File: config.mk
export PLATFORM = asap7
export DESIGN_NAME = sha_digest_collector_flat
export DESIGN_NICKNAME = d
export VERILOG_FILES = /design/src/rtl/sha_digest_collector_if.sv /design/src/rtl/sha_digest_collector.sv /design/src/flat_wrapper.sv
export SDC_FILE = /design/constraint.sdc
export NUM_CORES = 1
export LEC_CHECK = 0
export BUFFER_PORTS_ARGS = -buffer_cell BUFx2_ASAP7_75t_R
export CORE_UTILIZATION = 50
export CORNER = TC
export CTS_CLUSTER_DIAMETER = 25
export CTS_CLUSTER_SIZE = 20
export DETAILED_ROUTE_END_ITERATION = 16
export HOLD_SLACK_MARGIN = 3.0
export PLACE_DENSITY_LB_ADDON = 0.08
export SLEW_MARGIN = 20
export SYNTH_ARGS = -nofsm -noshare
export SYNTH_HDL_FRONTEND = slang
export SYNTH_SLANG_ARGS = --single-unit
File: constraint.sdc
# times in ps, capacitances in fF
create_clock -name ACLK -period 6080 [get_ports ACLK]
set_clock_uncertainty 15 [all_clocks]
set_input_delay 1216 -clock ACLK [delete_from_list [all_inputs] [get_ports ACLK]]
set_output_delay 1216 -clock ACLK [all_outputs]
set_load 2 [all_outputs]
File: src/rtl/sha_digest_collector_if.sv
// Digest collector bundle: AXI-Stream digest input plus host valid/ready output.
// master = stream source / host side, slave = collector side.
interface sha_digest_collector_if #(
    parameter int DATA_WIDTH = 16,
    parameter int MAX_WORDS  = 32
);
    logic                              TVALID;
    logic                              TREADY;
    logic [DATA_WIDTH-1:0]             TDATA;
    logic                              TLAST;
    logic [3:0]                        TUSER;
    logic                              dig_valid;
    logic                              dig_ready;
    logic [MAX_WORDS*DATA_WIDTH-1:0]   digest;
    logic [5:0]                        dig_words;
    logic [1:0]                        dig_mode;
    logic                              dig_err;

    modport master (
        output TVALID, TDATA, TLAST, TUSER, dig_ready,
        input  TREADY, dig_valid, digest, dig_words, dig_mode, dig_err
    );

    modport slave (
        input  TVALID, TDATA, TLAST, TUSER, dig_ready,
        output TREADY, dig_valid, digest, dig_words, dig_mode, dig_err
    );
endinterface

File: src/rtl/sha_digest_collector.sv
// Assembles one SHA-3 digest from a 16-bit stream and hands it to the host.
// Optional length checking: define SHA_DIGEST_LEN_CHECK_EN.
module sha_digest_collector #(
    parameter int DATA_WIDTH = 16,
    parameter int MAX_WORDS  = 32
) (
    input  logic                   ACLK,
    input  logic                   ARESET,
    sha_digest_collector_if.slave  bus
);
    localparam int IW = $clog2(MAX_WORDS);

    typedef enum logic [1:0] {S_IDLE, S_COLLECT, S_DONE} state_t;

    state_t                                r_state;
    logic                                  r_tready;
    logic                                  r_valid;
    logic [MAX_WORDS-1:0][DATA_WIDTH-1:0]  r_words;
    logic [5:0]                            r_count;
    logic [1:0]                            r_mode;

    logic          w_accept;
    logic          w_hs;
    logic          w_full;
    logic [5:0]    w_cnt_nx;
    logic          w_go_done;
    logic [IW-1:0] w_idx;

    assign w_accept = bus.TVALID & r_tready;
    assign w_hs     = r_valid & bus.dig_ready;
    assign w_full   = (r_count == 6'(MAX_WORDS));
    assign w_idx    = r_count[IW-1:0];

    always_comb begin
        w_cnt_nx  = w_full ? r_count : r_count + 6'd1;
        w_go_done = 1'b0;
        if (w_accept) begin
            if (bus.TLAST)
                w_go_done = 1'b1;
`ifdef SHA_DIGEST_LEN_CHECK_EN
            // a full register without TLAST ends the capture early
            else if (r_state == S_COLLECT && w_cnt_nx == 6'(MAX_WORDS))
                w_go_done = 1'b1;
`endif
        end
    end

    always_ff @(posedge ACLK or posedge ARESET) begin
        if (ARESET) begin
            r_state  <= S_IDLE;
            r_tready <= 1'b1;
            r_valid  <= 1'b0;
            r_words  <= '0;
            r_count  <= 6'd0;
            r_mode   <= 2'd0;
        end else begin
            unique case (r_state)
                S_IDLE: begin
                    if (w_accept) begin
                        r_words    <= '0;
                        r_words[0] <= bus.TDATA;
                        r_count    <= 6'd1;
                        r_mode     <= bus.TUSER[1:0];
                        r_state    <= w_go_done ? S_DONE : S_COLLECT;
                        r_tready   <= ~w_go_done;
                        r_valid    <= w_go_done;
                    end
                end
                S_COLLECT: begin
                    if (w_accept) begin
                        if (!w_full)
                            r_words[w_idx] <= bus.TDATA;
                        r_count <= w_cnt_nx;
                        if (w_go_done) begin
                            r_state  <= S_DONE;
                            r_tready <= 1'b0;
                            r_valid  <= 1'b1;
                        end
                    end
                end
                S_DONE: begin
                    if (w_hs) begin
                        r_state  <= S_IDLE;
                        r_count  <= 6'd0;
                        r_tready <= 1'b1;
                        r_valid  <= 1'b0;
                    end
                end
                default: r_state <= S_IDLE;
            endcase
        end
    end

`ifdef SHA_DIGEST_LEN_CHECK_EN
    function automatic logic [5:0] f_exp_len(input logic [1:0] m);
        case (m)
            2'd0:    f_exp_len = 6'd14;
            2'd1:    f_exp_len = 6'd16;
            2'd2:    f_exp_len = 6'd24;
            default: f_exp_len = 6'd32;
        endcase
    endfunction

    logic r_err;
    logic w_err_nx;

    always_comb begin
        if (r_state == S_IDLE)
            w_err_nx = (f_exp_len(bus.TUSER[1:0]) != 6'd1);
        else
            w_err_nx = ~bus.TLAST | (w_cnt_nx != f_exp_len(r_mode));
    end

    always_ff @(posedge ACLK or posedge ARESET) begin
        if (ARESET)
            r_err <= 1'b0;
        else if (w_go_done)
            r_err <= w_err_nx;
        else if (w_hs)
            r_err <= 1'b0;
    end

    assign bus.dig_err = r_err;
`else
    assign bus.dig_err = 1'b0;
`endif

    assign bus.TREADY    = r_tready;
    assign bus.dig_valid = r_valid;
    assign bus.digest    = r_words;
    assign bus.dig_words = r_count;
    assign bus.dig_mode  = r_mode;
endmodule
File: src/flat_wrapper.sv
// flat-port wrapper written by rule: the top's interface ports become plain ports
module sha_digest_collector_flat 
#(
    parameter int DATA_WIDTH = 16,
    parameter int MAX_WORDS  = 32
)
  (ACLK, ARESET, bus_TVALID, bus_TDATA, bus_TLAST, bus_TUSER, bus_dig_ready, bus_TREADY, bus_dig_valid, bus_digest, bus_dig_words, bus_dig_mode, bus_dig_err);
  sha_digest_collector_if #(.DATA_WIDTH(DATA_WIDTH), .MAX_WORDS(MAX_WORDS)) bus_i ();
  input  logic ACLK;
  input  logic ARESET;
  input wire logic [$bits(bus_i.TVALID)-1:0] bus_TVALID;
  input wire logic [$bits(bus_i.TDATA)-1:0] bus_TDATA;
  input wire logic [$bits(bus_i.TLAST)-1:0] bus_TLAST;
  input wire logic [$bits(bus_i.TUSER)-1:0] bus_TUSER;
  input wire logic [$bits(bus_i.dig_ready)-1:0] bus_dig_ready;
  output wire logic [$bits(bus_i.TREADY)-1:0] bus_TREADY;
  output wire logic [$bits(bus_i.dig_valid)-1:0] bus_dig_valid;
  output wire logic [$bits(bus_i.digest)-1:0] bus_digest;
  output wire logic [$bits(bus_i.dig_words)-1:0] bus_dig_words;
  output wire logic [$bits(bus_i.dig_mode)-1:0] bus_dig_mode;
  output wire logic [$bits(bus_i.dig_err)-1:0] bus_dig_err;
  assign bus_i.TVALID = bus_TVALID;
  assign bus_i.TDATA = bus_TDATA;
  assign bus_i.TLAST = bus_TLAST;
  assign bus_i.TUSER = bus_TUSER;
  assign bus_i.dig_ready = bus_dig_ready;
  assign bus_TREADY = bus_i.TREADY;
  assign bus_dig_valid = bus_i.dig_valid;
  assign bus_digest = bus_i.digest;
  assign bus_dig_words = bus_i.dig_words;
  assign bus_dig_mode = bus_i.dig_mode;
  assign bus_dig_err = bus_i.dig_err;
  sha_digest_collector #(.DATA_WIDTH(DATA_WIDTH), .MAX_WORDS(MAX_WORDS)) u_core (.ACLK(ACLK), .ARESET(ARESET), .bus(bus_i));
endmodule
File: asap7_excerpts/config.mk
# Excerpt of asap7/config.mk
# The design's config.mk overrides what is set with ?=.
export DONT_USE_CELLS          = *x1p*_ASAP7* *xp*_ASAP7*
export DONT_USE_CELLS          += SDF* ICG*
export IO_PLACER_H             ?= M4
export IO_PLACER_V             ?= M5
export MIN_ROUTING_LAYER       ?= M2
export MIN_CLK_ROUTING_LAYER   ?= M4
export MAX_ROUTING_LAYER       ?= M7
File: asap7_excerpts/tech.lef
# Excerpt of asap7/lef/asap7_tech_1x_201209.lef
LAYER M2
  TYPE ROUTING ;
  DIRECTION HORIZONTAL ;
  WIDTH 0.018 ;
  PITCH 0.045 0.036 ;
END M2
LAYER M3
  TYPE ROUTING ;
  DIRECTION VERTICAL ;
  PITCH 0.036 ;
  WIDTH 0.018 ;
END M3
LAYER M4
  TYPE ROUTING ;
  DIRECTION HORIZONTAL ;
  PITCH 0.048 ;
  WIDTH 0.024 ;
END M4
LAYER M5
  TYPE ROUTING ;
  DIRECTION VERTICAL ;
  PITCH 0.048 ;
  WIDTH 0.024 ;
END M5
LAYER M6
  TYPE ROUTING ;
  DIRECTION HORIZONTAL ;
  PITCH 0.064 ;
  WIDTH 0.032 ;
END M6
LAYER M7
  TYPE ROUTING ;
  DIRECTION VERTICAL ;
  PITCH 0.064 ;
  WIDTH 0.032 ;
  TYPE ROUTING ;
  DIRECTION VERTICAL ;
END M7
# Excerpt of asap7/lef/asap7sc7p5t_28_R_1x_220121a.lef
SITE asap7sc7p5t
  CLASS CORE ;
  SIZE 0.054 BY 0.270 ;
END asap7sc7p5t
File: asap7_excerpts/setRC.tcl
# Excerpt of asap7/setRC.tcl
# kohm/um and fF/um, for estimates until the routed wires are extracted.
set_layer_rc -layer M2 -resistance 4.62311E-02 -capacitance 1.84542E-01
set_layer_rc -layer M3 -resistance 3.63251E-02 -capacitance 1.53955E-01
set_layer_rc -layer M4 -resistance 2.03083E-02 -capacitance 1.89434E-01
set_layer_rc -layer M5 -resistance 1.93005E-02 -capacitance 1.71593E-01
set_layer_rc -layer M6 -resistance 1.18619E-02 -capacitance 1.76146E-01
set_layer_rc -layer M7 -resistance 1.25311E-02 -capacitance 1.47030E-01
set_wire_rc -signal -resistance 3.23151E-02 -capacitance 1.73323E-01
set_wire_rc -clock -resistance 5.13971E-02 -capacitance 1.44549E-01
File: asap7_excerpts/cells.lib
/* An excerpt, not the whole library; the values are those that the flow read. It holds, for a
   selection of cell families, the type with the most total area after synthesis of the first run.
   It also covers part of the worst setup path after synthesis of the first run. Some of that path's
   arcs have their delay table, in full. All files have the units and conditions of the first. Other
   cells, attributes and tables are omitted. */
/* asap7/lib/NLDM/asap7sc7p5t_AO_RVT_TT_nldm_211120.lib.gz */
library (asap7sc7p5t_AO_RVT_TT_nldm_211120) {
  delay_model : table_lookup;
  capacitive_load_unit (1,ff);
  leakage_power_unit : "1pW";
  time_unit : "1ps";
  voltage_unit : "1V";
  nom_temperature : 25;
  nom_voltage : 0.7;
  operating_conditions (PVT_0P7V_25C) {
    process : 1;
    temperature : 25;
    voltage : 0.7;
  }
  cell (AOI211x1_ASAP7_75t_R) {
    area : 0.17496;
    leakage_power () {
      value : 89.8689;
    }
    pin (Y) {
      direction : output;
      function : "(!A1 * !B * !C) + (!A2 * !B * !C)";
    }
    pin (A1) {
      direction : input;
      capacitance : 0.821352;
      rise_capacitance : 0.813361;
      fall_capacitance : 0.821352;
    }
    pin (A2) {
      direction : input;
      capacitance : 0.905058;
      rise_capacitance : 0.889274;
      fall_capacitance : 0.905058;
    }
    pin (B) {
      direction : input;
      capacitance : 0.880672;
      rise_capacitance : 0.866963;
      fall_capacitance : 0.880672;
    }
    pin (C) {
      direction : input;
      capacitance : 0.96419;
      rise_capacitance : 0.96419;
      fall_capacitance : 0.96351;
    }
  }
}
/* asap7/lib/NLDM/asap7sc7p5t_INVBUF_RVT_TT_nldm_220122.lib.gz */
library (asap7sc7p5t_INVBUF_RVT_TT_nldm_211120) {
  lu_table_template (delay_template_7x7_x1) {
    variable_1 : input_net_transition;
    variable_2 : total_output_net_capacitance;
  }
  cell (BUFx6f_ASAP7_75t_R) {
    area : 0.1458;
    leakage_power () {
      value : 409.272;
    }
    pin (Y) {
      direction : output;
      function : "A";
    }
    pin (A) {
      direction : input;
      capacitance : 1.20287;
      rise_capacitance : 1.20169;
      fall_capacitance : 1.20287;
    }
  }
  cell (INVx1_ASAP7_75t_R) {
    area : 0.04374;
    leakage_power () {
      value : 51.1588;
    }
    pin (Y) {
      direction : output;
      function : "!A";
      timing () {
        related_pin : "A";
        timing_sense : negative_unate;
        timing_type : combinational;
        cell_fall (delay_template_7x7_x1) {
          index_1 ("5, 10, 20, 40, 80, 160, 320");
          index_2 ("0.72, 1.44, 2.88, 5.76, 11.52, 23.04, 46.08");
          values ( \
            "6.00518, 8.39622, 13.0781, 22.4237, 41.1426, 78.379, 153.031", \
            "7.71302, 10.1596, 14.8368, 24.1492, 42.761, 80.0613, 154.617", \
            "10.1061, 13.3743, 18.4017, 27.697, 46.399, 83.5346, 158.105", \
            "13.269, 17.8226, 24.5832, 35.049, 53.655, 90.7296, 165.181", \
            "17.3575, 23.7179, 33.1966, 47.1425, 68.0362, 105.158, 179.514", \
            "22.5185, 31.2389, 44.3655, 63.7283, 92.1292, 134.491, 208.906", \
            "28.6074, 40.4989, 58.5851, 85.3283, 124.678, 182.428, 267.697" \
          );
        }
      }
    }
    pin (A) {
      direction : input;
      capacitance : 0.619928;
      rise_capacitance : 0.619928;
      fall_capacitance : 0.619647;
    }
  }
}
/* asap7/lib/NLDM/asap7sc7p5t_OA_RVT_TT_nldm_211120.lib.gz */
library (asap7sc7p5t_OA_RVT_TT_nldm_211120) {
  cell (OAI22x1_ASAP7_75t_R) {
    area : 0.1458;
    leakage_power () {
      value : 175.944;
    }
    pin (Y) {
      direction : output;
      function : "(!A1 * !A2) + (!B1 * !B2)";
    }
    pin (A1) {
      direction : input;
      capacitance : 1.07027;
      rise_capacitance : 1.05422;
      fall_capacitance : 1.07027;
    }
    pin (A2) {
      direction : input;
      capacitance : 1.2082;
      rise_capacitance : 1.2082;
      fall_capacitance : 1.20629;
    }
    pin (B1) {
      direction : input;
      capacitance : 0.978748;
      rise_capacitance : 0.977069;
      fall_capacitance : 0.978748;
    }
    pin (B2) {
      direction : input;
      capacitance : 1.12179;
      rise_capacitance : 1.12179;
      fall_capacitance : 1.1063;
    }
  }
}
/* asap7/lib/NLDM/asap7sc7p5t_SEQ_RVT_TT_nldm_220123.lib */
library (asap7sc7p5t_SEQ_RVT_TT_nldm_220123) {
  cell (DFFASRHQNx1_ASAP7_75t_R) {
    area : 0.37908;
    leakage_power () {
      value : 288.555;
    }
    pin (QN) {
      direction : output;
      function : "IQN";
    }
    pin (CLK) {
      direction : input;
      capacitance : 0.462899;
      rise_capacitance : 0.462899;
      fall_capacitance : 0.461096;
    }
    pin (D) {
      direction : input;
      capacitance : 0.561679;
      rise_capacitance : 0.561679;
      fall_capacitance : 0.558755;
    }
    pin (RESETN) {
      direction : input;
      capacitance : 0.73979;
      rise_capacitance : 0.73979;
      fall_capacitance : 0.737324;
    }
    pin (SETN) {
      direction : input;
      capacitance : 1.07945;
      rise_capacitance : 1.07724;
      fall_capacitance : 1.07945;
    }
    ff (IQN,IQNN) {
      clear : "!SETN";
      clocked_on : "CLK";
      next_state : "!D";
      preset : "!RESETN";
    }
  }
}
/* asap7/lib/NLDM/asap7sc7p5t_SIMPLE_RVT_TT_nldm_211120.lib.gz */
library (asap7sc7p5t_SIMPLE_RVT_TT_nldm_211120) {
  lu_table_template (delay_template_7x7_x1) {
    variable_1 : input_net_transition;
    variable_2 : total_output_net_capacitance;
  }
  cell (OR3x1_ASAP7_75t_R) {
    area : 0.08748;
    pin (Y) {
      direction : output;
      function : "(A) + (B) + (C)";
      timing () {
        related_pin : "C";
        timing_sense : positive_unate;
        timing_type : combinational;
        cell_fall (delay_template_7x7_x1) {
          index_1 ("5, 10, 20, 40, 80, 160, 320");
          index_2 ("0.72, 1.44, 2.88, 5.76, 11.52, 23.04, 46.08");
          values ( \
            "27.9606, 31.5357, 37.4773, 47.77, 66.8839, 104.335, 178.991", \
            "29.074, 32.6708, 38.621, 48.8835, 68.0187, 105.477, 180.134", \
            "31.1625, 34.7543, 40.6799, 50.9759, 70.111, 107.56, 182.219", \
            "34.8504, 38.4776, 44.4442, 54.7112, 73.8859, 111.315, 185.969", \
            "40.131, 43.9123, 50.0861, 60.5315, 79.814, 117.305, 191.944", \
            "47.9471, 51.9898, 58.5046, 69.3361, 88.8213, 126.511, 201.259", \
            "60.1479, 64.6324, 71.6151, 82.9485, 102.859, 140.383, 215.225" \
          );
        }
      }
    }
    pin (A) {
      direction : input;
      capacitance : 0.591509;
      rise_capacitance : 0.591509;
      fall_capacitance : 0.589412;
    }
    pin (B) {
      direction : input;
      capacitance : 0.553062;
      rise_capacitance : 0.541743;
      fall_capacitance : 0.553062;
    }
    pin (C) {
      direction : input;
      capacitance : 0.553348;
      rise_capacitance : 0.540973;
      fall_capacitance : 0.553348;
    }
  }
}
==> After elaboration in Yosys (flattened, before gate mapping) <==
Cells that the tools add are included.
{ "totals": {"regBits": 524, "in_bits": 25, "output_inout_bits": 523, "wordCells": 90} }
{ "op_classes": {"add_sub_neg": 1, "n_lt_le_gt_ge": 2, "eq_ne": 8, "muxes": 30, "n_bitwise": 3, "n_reduce_logical": 9} }
{ "op_table": {"columns": ["op", "n"], "rows": [
  ["512-bit 2-to-1 mux", 3],
  ["512-bit one-hot mux with 2 select lines", 1],
  ["512-bit bitwise mux", 1],
  ["16-bit demux with 5-bit select", 1],
  ["6-bit 2-to-1 mux", 4],
  ["6-bit one-hot mux with 3 select lines", 1],
  ["16-bit 2-to-1 mux", 1],
  ["1-bit 2-to-1 mux", 10],
  ["2-bit 2-to-1 mux", 5],
  ["5-bit AND reduction", 2],
  ["2-bit by 1-bit != test with 1-bit output (second input constant)", 4],
  ["4-bit AND reduction", 2],
  ["6-bit by 1-bit adder with 6-bit output (second input constant)", 1],
  ["6-bit == test (second input constant)", 1],
  ["5-bit by 6-bit < comparator with 1-bit output (second input constant)", 1],
  ["1-bit one-hot mux with 3 select lines", 2],
  ["2-bit one-hot mux with 3 select lines", 1],
  ["5-bit by 1-bit >= comparator with 1-bit output (second input constant)", 1],
  ["3-bit nonzero test", 1],
  ["1-bit bitwise AND", 2],
  ["2-bit by 1-bit == test with 1-bit output (second input constant)", 1],
  ["2-bit == test (second input constant)", 1],
  ["2-bit zero test", 1],
  ["2-bit != test (second input constant)", 1],
  ["4 further kinds", 4]
]} }

==> Depth between registers and ports, before layout <==
Gate-level depths: netlist of the first run.
{ "logic_depth": {"word_depth": 8, "depth_mapped": 9, "mapped_depth_nobuf": 4} }

==> Worst setup path before layout of the first run <==
No wires, ideal clock.
{ "synth_timing": {"path_kind": "input-to-reg", "startpoint": "input bus_TVALID", "endpoint": "register u_core.r_words, in the netlist u_core.bus.digest[248]", "setup_ps": 26.9, "arrival_time_ps": 1428.4, "t_required_ps": 6038.1, "slack_ps": 4609.7, "stages": 8, "n_path_buf": 4, "path_cell_list": "INVx1 OR3x1 BUFx2 BUFx3 OR3x1 BUFx2 BUFx2 OAI22x1"} }
{ "synth_via": {"elab_chain_cells": 3, "elab_cells_between_ends": 4, "cone_classes": "eq/ne: 2; bitwise: 1; reduce/logical: 1"} }
{ "synth_lines": {"columns": ["element", "line", "rtl"], "rows": [
  ["from (decl)", "flat_wrapper.sv:11", "input wire logic [$bits(bus_i.TVALID)-1:0] bus_TVALID;"],
  ["1-bit bitwise AND (*)", "sha_digest_collector.sv:29", "assign w_accept = bus.TVALID & r_tready;"],
  ["2-bit by 1-bit != test with 1-bit output (no line)", null, null],
  ["4-bit AND reduction (no line) (*)", null, null],
  ["to (signal, indexed assignment)", "sha_digest_collector.sv:72", "r_words[w_idx] <= bus.TDATA;"],
  ["to (decl)", "sha_digest_collector.sv:18", "logic [MAX_WORDS-1:0][DATA_WIDTH-1:0] r_words;"]
]} }
Mark *: on every way between the ends. The rest lies on a longest branch, timed or not.
A chain may end at the register's enable or synchronous reset.

==> Final worst setup path of the first run <==
{ "layout_timing": {"startpoint": "input bus_TVALID", "endpoint": "register u_core.r_words, in the netlist u_core.bus.digest[216]"} }
The elaborated chain is that of the path after synthesis.

==> Use of the excerpt's cells after synthesis of the first run <==
{ "synth_cells_by_type": {"columns": ["cell_type", "n", "area_um2"], "rows": [
  ["DFFASRHQNx1", 524, 198.638],
  ["OAI22x1", 496, 72.317],
  ["INVx1", 545, 23.838],
  ["BUFx6f", 54, 7.873],
  ["AOI211x1", 36, 6.299],
  ["OR3x1", 66, 5.774],
  ["types not in the excerpt (24)", 226, 20.908],
  ["total", 1947, 335.646]
]} }

==> Worst setup path after synthesis of the first run, arc by arc <==
No wires, ideal clock.
{ "synth_launch": {"path_kind": "input-to-reg", "port_arrival_ps": 1216.0} }
{ "synth_arcs": {"columns": ["cell_type", "pins", "edges", "input_slew_ps", "output_load_fF", "arc_delay_ps"], "rows": [
  ["INVx1", "A to Y", "rise to fall", 0.0, 2.19, 9.1],
  ["OR3x1", "C to Y", "fall to fall", 15.9, 0.53, 29.4],
  ["BUFx2", "A to Y", "fall to fall", 11.4, 5.13, 27.8],
  ["BUFx3", "A to Y", "fall to fall", 21.6, 5.89, 28.6],
  ["OR3x1", "A to Y", "fall to fall", 17.9, 0.53, 28.1],
  ["BUFx2", "A to Y", "fall to fall", 10.7, 6.41, 29.8],
  ["BUFx2", "A to Y", "fall to fall", 25.7, 9.79, 40.8],
  ["OAI22x1", "B1 to Y", "fall to rise", 36.9, 0.56, 18.7]
]} }
{ "synth_capture": {"arrival_time_ps": 1428.4, "t_required_ps": 6038.1, "slack_ps": 4609.7} }

==> results of run 1 <==
per-stage QoR:
step / util, % / worst slack (ps) / hold WS, ps / area (sq um)
2_1_floorplan: - / 2864 / 40.2 / 359
4_1_cts: 60.8 / 4468 / 41.7 / 403
5_1_grt: 61.2 / 4466 / 42.6 / 406
3_3_place_gp: 58.8 / 4380 / 42.1 / 390
6_report: 61.2 / 4474 / 41.7 / 406
3_5_place_dp: 59.3 / 4369 / 42.0 / 394
how the worst min path moves through the flow:
stage	startpoint	end	slack (ps)	depth (start not counted)
5_1_grt	u_core.bus.digest[230]$_DFFE_PP0P_	u_core.bus.digest[230]$_DFFE_PP0P_	43	1
3_5_place_dp	u_core.bus.digest[440]$_DFFE_PP0P_	u_core.bus.digest[440]$_DFFE_PP0P_	42	1
3_3_place_gp	u_core.bus.digest[427]$_DFFE_PP0P_	u_core.bus.digest[427]$_DFFE_PP0P_	42	1
6_report	u_core.bus.digest[191]$_DFFE_PP0P_	u_core.bus.digest[191]$_DFFE_PP0P_	42	1
2_1_floorplan	u_core.bus.digest[176]$_DFFE_PP0P_	u_core.bus.digest[176]$_DFFE_PP0P_	40	1
4_1_cts	u_core.bus.digest[244]$_DFFE_PP0P_	u_core.bus.digest[244]$_DFFE_PP0P_	42	1
state kept, by name (all words and copies together), names as in the netlist:
| signal | cells |
|---|---|
| u_core.bus.digest | 512 |
| u_core.r_state | 2 |
| u_core.bus.TREADY | 1 |
| u_core.bus.dig_valid | 1 |
| u_core.bus.dig_words | 6 |
| u_core.bus.dig_mode | 2 |
layout by cell type (no fill, tap or decap), types with 2 or more instances in the layout:
master         n
OR2x2          4
NOR2x1         2
OR5x1         14
OA21x2        19
DFFASRHQNx1  524
NAND2x1        8
BUFx2        544
BUFx8          3
AO21x1        10
AOI211x1      36
BUFx4f        18
OR3x1         66
BUFx6f        12
OR4x1         15
BUFx3         51
OA211x2        3
OAI21x1        3
INVx1        544
BUFx16f       31
OAI22x1      496
BUFx24         2
TIEHIx1      524
power breakdown:
| part | total (mW) | internal (mW) | leakage, nW | switching, mW |
|---|---|---|---|---|
| clock network | 0.0676 | 0.0336 | 15.4 | 0.0340 |
| registers | 0.0966 | 0.0911 | 98.2 | 0.00542 |
| logic | 0.0271 | 0.0108 | 145 | 0.0162 |
| total | 0.191 | 0.135 | 259 | 0.0556 |
layout make-up:
class	instances	area share, %
Clock inverter	1	0.0539
Tap cell	238	1.71
Tie cell	525	5.66
Timing Repair Buffer	631	12.3
Inverter	545	5.89
Clock buffer	31	2.34
Multi-Input combinational cell	685	23.1
Sequential cell	524	49.0
kinds of logic (layout without fill, tap and decap cells):
group           after synthesis  count (layout)  share of synthesized area [%]
compound gates              571             571                           24.7
simple gates                114             114                           3.24
flops                       524             524                           59.2
buf+inv                     736            1208                           12.9
other cells                   2             525                         0.0261
worst max-delay path, delay by kind of cell:
family | cells | cell delay (ps)
buf+inv | 5 | 226
simple gates | 1 | 104
compound gates | 2 | 94
layer usage:
metal  routed length [um]  share of wire [%]  vias to the layer above
M7                      0                  0                        -
M6                      0                  0                        0
M5                    354                3.8                        0
M4                   1380                 15                      364
M3                   4440                 47                     2273
M2                   3180                 34                    13800
M1                      -                  -                     7822
==> key figures, run 1 <==
Run status
  • Run status: finished, final reports clean

Final layout
  • Final nets: 2,967
  • Antenna cells: 0
  • Register area: 199 sq um
  • Multi-input logic area: 93.6 sq um
  • Area grow syn2layout: 20.9%
  • Final std cells w/o fill: 3,180
  • Fraction of layout instances using a drive strength above 1: 23.6%
  • Final-layout fill cell count: 3,487

GRT
  • First-pass GRT wire length: 13,500 um
  • Vias in the first global route: 21,000
  • M3 usage: 27.5%
  • M2 global-route usage: 34.3%
  • GRT overflow: 0
  • Largest net degree at the start of global routing: 130
  • M4 track demand over resource: 4.78%
  • Gr usage total: 14.0%
  • GRT busiest layer: M2

Clock tree
  • Clock sinks: 524
  • Deepest clock path buffer count: 3
  • Clock-pin slew on the worst setup and hold paths: 16 ps
  • Htree depth: 1
  • CTS tree: done
  • Hold_buf cts: 0
  • Clock root buffer: BUFx8
  • Post-CTS sizing: 0
  • Worst-Skew Late Latency: 103 ps
  • TritonCTS Buffers: 30
  • Post CTS Setup Buffer Count: 0

Setup path
  • CP startpoint: bus_TVALID
  • Reg-to-reg startpoint: u_core.r_state[0]$_DFFE_PP0P_
  • Most used cell, CP: BUFx3
  • Critical-path cell list: BUFx2, INVx1, OR3x1, BUFx3, AOI211x1, BUFx4f, BUFx3, OAI22x1
  • Slowest CP cell: BUFx3
  • R2R setup slack: 5427 ps
  • Setup crit end: u_core.bus.digest[216]$_DFFE_PP0P_
  • Reg2Reg Depth: 6
  • Crit Path Class: input pin to register
  • Crit path DAT: 1662 ps
  • Crit end category: register
  • Reg2reg end: u_core.bus.digest[274]$_DFFE_PP0P_
  • Max incr delay on CP: 111 ps
  • Startpoint Class: input pin
  • Worst Path Required: 6135 ps
  • Critical path peak fanout: 55

Timing
  • Final setup fails: 0
  • Slew HR: 22.5%
  • Final worst path period share: 26.4%
  • Max Clk Rate: 0.623 GHz
  • Final critical-path required period: 1606 ps
  • Pins Over Slew Limit: 0
  • Final hold violations: 0
  • Worst-Margin Slew: 248 ps
  • Setup TNS: 0 ps
  • RSZ-0062 raised after global routing: no

Drt
  • Via Count: 24,300
  • Final wirelength: 9360 um
  • Vias/cell: 7.63
  • Antenna-violating nets left: 0
  • DRC: 0
  • DR pass1 iterations: 4
  • DR iter-0 viols: 607
  • WL/cell: 2.94 um

Die
  • DIE HEIGHT: 27.9 um
  • Area of the die: 779 sq um
  • I/O Pins: 548
  • Initial Utilization: 50.6%
  • Die width: 27.9 um
  • Core area: 663 sq um
  • Row count: 95

Logic synthesis
  • Post-synth ARST share: 100%
  • Most frequent cell after synthesis: INVx1
  • Cells after Synth: 1,947
  • Commonest cells in the netlist: 545 x INVx1, 524 x DFFASRHQNx1, 496 x OAI22x1
  • Yosys cell types: 30
  • Register bit total from synthesis: 524
  • Syn. warnings: 1
  • Ranking of synthesized cells by area: DFFASRHQNx1 59%, OAI22x1 22%, INVx1 7.1%, BUFx6f 2.3%, AOI211x1 1.9%
  • Leading area contributor after synthesis: DFFASRHQNx1
  • Post-Syn Area: 336 sq um
  • Register area share after synthesis: 59.2%
  • Post-synth top flop: DFFASRHQNx1
  • Yosys top cell area share: 59.2%
  • Avg Inst Size Synth: 0.172 sq um

Hold path
  • Hold Crit Class: register to register

Job
  • Max-Cap Viols: 0

Placement
  • Number of cells after detailed placement: 3,139
  • PortBufs: 544
  • DP HPWL: 6610 um
  • Gpl congestion: 0.587

Power
  • Cell Pwr Density: 472 nW/um^2
  • Worst VDD drop: 0.233 mV
  • Leak: 259 nW
  • Tot Pwr: 191 uW
(Power assumes the default switching activity.)
==> run 2: changes to the inputs <==
==> constraint.sdc (replaced) <==
# times in ps, capacitances in fF
create_clock -name ACLK -period 1293 [get_ports ACLK]
set_clock_uncertainty 15 [all_clocks]
set_input_delay 258.6 -clock ACLK [delete_from_list [all_inputs] [get_ports ACLK]]
set_output_delay 258.6 -clock ACLK [all_outputs]
set_load 2 [all_outputs]
==> run 2 against run 1 <==
Effect of this change:
- sequential share of layout area is 0.13 points higher
- highest routed layer unchanged
- critical endpoint is now u_core.bus.digest[344]$_DFFE_PP0P_
- worst setup slack worse by 3800 ps
- largest power group unchanged
- largest cell class unchanged
- design area is 0.27% lower
- critical path depth stayed put
==> key figures, run 2 (synthesis results as in run 1) <==
Timing
  • Pins Over Slew Limit: 0
  • Final hold violations: 0
  • Worst-Margin Slew: 272 ps
  • Final critical-path required period: 638 ps
  • Slew HR: 15.1%
  • Final setup fails: 0
  • Setup TNS: 0 ps
  • Max Clk Rate: 1.57 GHz
  • Final worst path period share: 49.4%
  • RSZ-0062 raised after global routing: no

Drt
  • WL/cell: 2.94 um
  • DR pass1 iterations: 7
  • Vias/cell: 7.61
  • Via Count: 24,200
  • Wl on M2: 3160 um
  • DR iter-0 viols: 698
  • M3 wire len: 4420 um
  • Final wirelength: 9340 um
  • DRC: 0
  • Routed M4 length: 1370 um
  • Antenna-violating nets left: 0

Setup path
  • Reg-to-reg startpoint: u_core.r_state[1]$_DFFE_PP0P_
  • Slowest CP cell: BUFx3
  • Crit end category: register
  • CP top delay family: buffers and inverters
  • Max incr delay on CP: 100 ps
  • Critical path peak fanout: 58
  • Crit Path Class: input pin to register
  • Startpoint Class: input pin
  • Reg2reg end: u_core.bus.digest[370]$_DFFE_PP0P_
  • Critical-path cell list: BUFx2, INVx1, OR3x1, BUFx3, AOI211x1, BUFx6f, BUFx4f, OAI22x1
  • Crit path DAT: 694 ps
  • R2R setup slack: 660 ps
  • Worst Path Required: 1348 ps
  • Bufs and invs on worst path: 5
  • Reg2Reg Depth: 7

Die
  • Row count: 95
  • I/O Pins: 548
  • Initial Utilization: 50.6%
  • Die width: 27.9 um
  • Core area: 663 sq um
  • Area of the die: 779 sq um
  • DIE HEIGHT: 27.9 um

Power
  • Cell Pwr Density: 2210 nW/um^2
  • Worst VDD drop: 1.14 mV
  • Leak: 257 nW

Placement
  • DP HPWL: 6580 um
  • Gpl congestion: 0.597
  • PortBufs: 544
  • Number of cells after detailed placement: 3,137

GRT
  • Largest net degree at the start of global routing: 129
  • Vias in the first global route: 21,400
  • GRT overflow: 0
  • First-pass GRT wire length: 13,500 um
  • Gr usage total: 14.0%

Clock tree
  • Worst-Skew Late Latency: 103 ps
  • Post CTS Setup Buffer Count: 0
  • Post-CTS sizing: 0
  • Deepest clock path buffer count: 3
  • Clock sinks: 524
  • Hold_buf cts: 0
  • TritonCTS Buffers: 30
  • CTS tree: done
  • Clock-pin slew on the worst setup and hold paths: 15 ps
  • Htree depth: 1
  • Clock root buffer: BUFx8

Hold path
  • Hold path depth: 1
  • Hold Crit Class: register to register
  • Worst Hold Endpoint: u_core.bus.digest[146]$_DFFE_PP0P_
  • Hold_sp: u_core.bus.digest[146]$_DFFE_PP0P_

Final layout
  • Antenna cells: 0
  • Max reg flops: 512
  • Fraction of layout instances using a drive strength above 1: 23.4%
  • Final nets: 2,960
  • Commonest cells after routing, fill and taps aside: 544 x INVx1, 544 x BUFx2, 524 x DFFASRHQNx1, 524 x TIEHIx1, 496 x OAI22x1
  • Final std cells w/o fill: 3,173
  • Area grow syn2layout: 20.6%

Run status
  • Run status: finished, final reports clean

Job
  • Max-Cap Viols: 0
run 2: cell types whose count changed in the layout (fill, tap and decap cells not counted), sizes merged:
| cell | delta |
|---|---|
| BUF | -7 |
run 2: final cells by class:
cell class	instances	area [sq um]
fillers	3524	259
repair buffers	624	48.8
inverters	545	23.9
clock inverters	1	0.219
clock buffers	31	9.51
multi-input cells	685	93.6
flip-flops and latches	524	199
well taps	238	6.94
tie cells	525	23.0
run 2: worst max-delay path by stage:
stage | startpoint | end | slack [ps] | cells past startpoint
final | bus_TVALID | u_core.bus.digest[344]$_DFFE_PP0P_ | 655 | 8
after global routing | u_core.r_state[1]$_DFFE_PP0P_ | u_core.bus.digest[380]$_DFFE_PP0P_ | 638 | 7
after CTS | u_core.bus.dig_words[4]$_DFFE_PP0P_ | bus_dig_words[4] | 654 | 2
after detailed placement | bus_TVALID | u_core.bus.digest[27]$_DFFE_PP0P_ | 570 | 6
after global placement | bus_TVALID | u_core.bus.digest[42]$_DFFE_PP0P_ | 563 | 6
after floorplan | ARESET | u_core.bus.TREADY$_DFFE_PP1P_ | 23 | 1
run 2: per-stage QoR:
stage / area, sq um / setup WS [ps] / total power, mW / hold WS [ps] / utilization, %
floorplan: 359 / 23.3 / 0.542 / 40.2 / -
global placement: 390 / 563 / 0.586 / 42.2 / 58.8
detailed placement: 394 / 570 / 0.587 / 41.9 / 59.4
CTS: 404 / 654 / 0.897 / 41.8 / 60.8
global route: 405 / 638 / 0.919 / 43.0 / 61.0
finish: 405 / 655 / 0.896 / 41.8 / 61.0
run 2: metal layers:
metal  GRT usage, %  up-vias  share of wire [%]
M1                -     7808                  -
M2             33.8    13800                 34
M3             27.5     2171                 47
M4             4.74      378                 15
M5             3.13        0                4.2
M6                0        0                  0
M7                0        -                  0
run 2: power breakdown:
part,switching (mW),total [mW],internal (mW)
Combinational,0.0756,0.126,0.0499
Sequential,0.0258,0.455,0.429
Clock,0.158,0.316,0.158
==> run 3: changes to the inputs <==
==> constraint.sdc (replaced) <==
# times in ps, capacitances in fF
create_clock -name ACLK -period 610 [get_ports ACLK]
set_clock_uncertainty 15 [all_clocks]
set_input_delay 122 -clock ACLK [delete_from_list [all_inputs] [get_ports ACLK]]
set_output_delay 122 -clock ACLK [all_outputs]
set_load 2 [all_outputs]
==> run 3 against run 2 <==
Effect of this change:
- count of clock-buffer cells in the layout did not move
- global-route usage fell by 0.10 points
- routed wire length fell by 1.0%
- critical endpoint is now u_core.bus.digest[81]$_DFFE_PP0P_
- utilization rose by 0.69 points
- combinational power rose by 110%
- sequential power rose by 110%
- largest power group unchanged
- worst setup slack got worse by 550 ps
- first-iteration DRC count rose by 14%
- design area rose by 1.1%
- cell count rose by 1.3%
==> key figures, run 3 (synthesis results as in run 1) <==
Setup path
  • Startpoint Class: register
  • Bufs and invs on worst path: 3
  • CP top delay family: buffers and inverters
  • CP startpoint: u_core.bus.dig_words[4]$_DFFE_PP0P_
  • Crit path DAT: 564 ps
  • Critical-path cell list: AND5x2, AND4x1, BUFx6f, AOI211x1, BUFx6f, BUFx3, OAI22x1
  • Worst Path Required: 668 ps
  • Slowest CP cell: DFFASRHQNx1
  • Reg-to-reg startpoint: u_core.bus.dig_words[4]$_DFFE_PP0P_
  • Critical path peak fanout: 62
  • Crit Path Class: register to register
  • Most used cell, CP: BUFx6f
  • Crit end category: register
  • Max incr delay on CP: 117 ps

Die
  • Die width: 27.9 um
  • I/O Pins: 548
  • Initial Utilization: 50.6%
  • DIE HEIGHT: 27.9 um
  • Core area: 663 sq um
  • Area of the die: 779 sq um
  • Row count: 95

Clock tree
  • Clock sinks: 524
  • Clock root buffer: BUFx8
  • Clock-pin slew on the worst setup and hold paths: 16 ps
  • Worst-Skew Late Latency: 103 ps
  • Hold_buf cts: 0
  • Deepest clock path buffer count: 3
  • TritonCTS Buffers: 30
  • Post-CTS sizing: 0
  • CTS tree: done
  • Post CTS Setup Buffer Count: 0
  • Htree depth: 1

Drt
  • Via Count: 24,300
  • Final wirelength: 9240 um
  • Vias/cell: 7.56
  • DR pass1 iterations: 4
  • DRC: 0
  • WL/cell: 2.88 um
  • DR iter-0 viols: 797
  • Antenna-violating nets left: 0

Timing
  • Slew HR: 25.6%
  • Max Clk Rate: 1.98 GHz
  • Fin worst setup slack: 104 ps
  • Final hold violations: 0
  • Setup TNS: 0 ps
  • RSZ-0062 raised after global routing: no
  • Worst-Margin Slew: 238 ps
  • Final worst path period share: 83.0%
  • Pins Over Slew Limit: 0
  • Final setup fails: 0
  • Final critical-path required period: 506 ps
  • Hold WS: 27.7 ps

Placement
  • Pre-CTS setup slack: 104 ps
  • Gpl congestion: 0.585
  • Placed instance area: 397 sq um
  • DP HPWL: 6620 um
  • PortBufs: 544

Job
  • Max-Cap Viols: 0

Run status
  • Run status: finished, final reports clean

Power
  • Tot Pwr: 1.90 mW
  • Flop pwr share: 50.7%
  • Worst VDD drop: 2.83 mV
  • Net Sw Frac: 28.9%
  • Cell internal pwr: 1.35 mW
  • Cell Pwr Density: 4640 nW/um^2
  • Switching Power: 550 uW
  • Comb power frac: 14.1%
  • Leak: 267 nW
  • Clk pwr share: 35.2%

Final layout
  • Final nets: 3,000
  • Antenna cells: 0
  • Fraction of layout instances using a drive strength above 1: 24.4%
  • Commonest cells after routing, fill and taps aside: 544 x INVx1, 544 x BUFx2, 524 x DFFASRHQNx1, 524 x TIEHIx1, 496 x OAI22x1
  • Design area: 409 sq um
  • Max reg flops: 512
  • Area grow syn2layout: 21.9%
  • Final-layout fill cell count: 3,554

GRT
  • First-pass GRT wire length: 13,400 um
  • Gr usage total: 13.9%
  • Vias in the first global route: 21,200
  • GRT overflow: 0
  • Largest net degree at the start of global routing: 157

Hold path
  • Hold Crit Class: input pin to register
  • Hold_sp: bus_TUSER[0]
==> run 3: stage by stage <==
step,std cells,util (%)
2_1_floorplan,2470,-
3_3_place_gp,3139,59.3
3_5_place_dp,3169,59.9
4_1_cts,3201,61.4
5_1_grt,3213,61.7
6_report,3213,61.7
==> run 3: area by class of cell <==
cell class	count	area (sq um)	share of cell area, %
clock buffers	31	9.51	2.32
clock inverters	1	0.219	0.0534
inverters	545	24.2	5.91
multi-input cells	685	93.6	22.9
flip-flops and latches	524	199	48.5
well taps	238	6.94	1.70
tie cells	525	23.0	5.61
repair buffers	664	53.2	13.0
==> run 3: power by group through the flow <==
stage / Clock [mW] / Sequential, mW / Combinational (mW)
floorplan: 0 / 0.976 / 0.165
global placement: 0 / 0.980 / 0.264
detailed placement: 0 / 0.981 / 0.265
CTS: 0.673 / 0.963 / 0.266
global route: 0.700 / 0.966 / 0.282
finish: 0.669 / 0.963 / 0.268
==> run 3: worst paths after layout <==
check	end	slack [ps]	cells after the start
setup / recovery	u_core.bus.digest[81]$_DFFE_PP0P_	104	7
hold / removal	u_core.bus.dig_mode[0]$_DFFE_PP0P_	28	2
setup reg to reg	u_core.bus.digest[81]$_DFFE_PP0P_	104	7
hold reg to reg	u_core.bus.digest[298]$_DFFE_PP0P_	41	1
max in group asynchronous	u_core.bus.digest[445]$_DFFE_PP0P_	306	5
min in group asynchronous	u_core.bus.digest[448]$_DFFE_PP0P_	39	3
==> run 3: layer usage <==
metal  share of wire (%)  global-route usage (%)  wire (um)  vias up
M7                     0                       0          0        -
M3                    48                    27.5       4420     2254
M5                   3.9                    2.83        364        2
M6                     0                       0          0        0
M4                    15                    4.79       1390      376
M1                     -                       -          -     7888
M2                    33                    33.4       3070    13800
==> run 3: worst register-to-register path, stage by stage, from the launching register on <==
cell	delay (ps)
DFFASRHQNx1	117
AND5x2	58
AND4x1	51
BUFx6f	57
AOI211x1	87
BUFx6f	48
BUFx3	28
OAI22x1	18
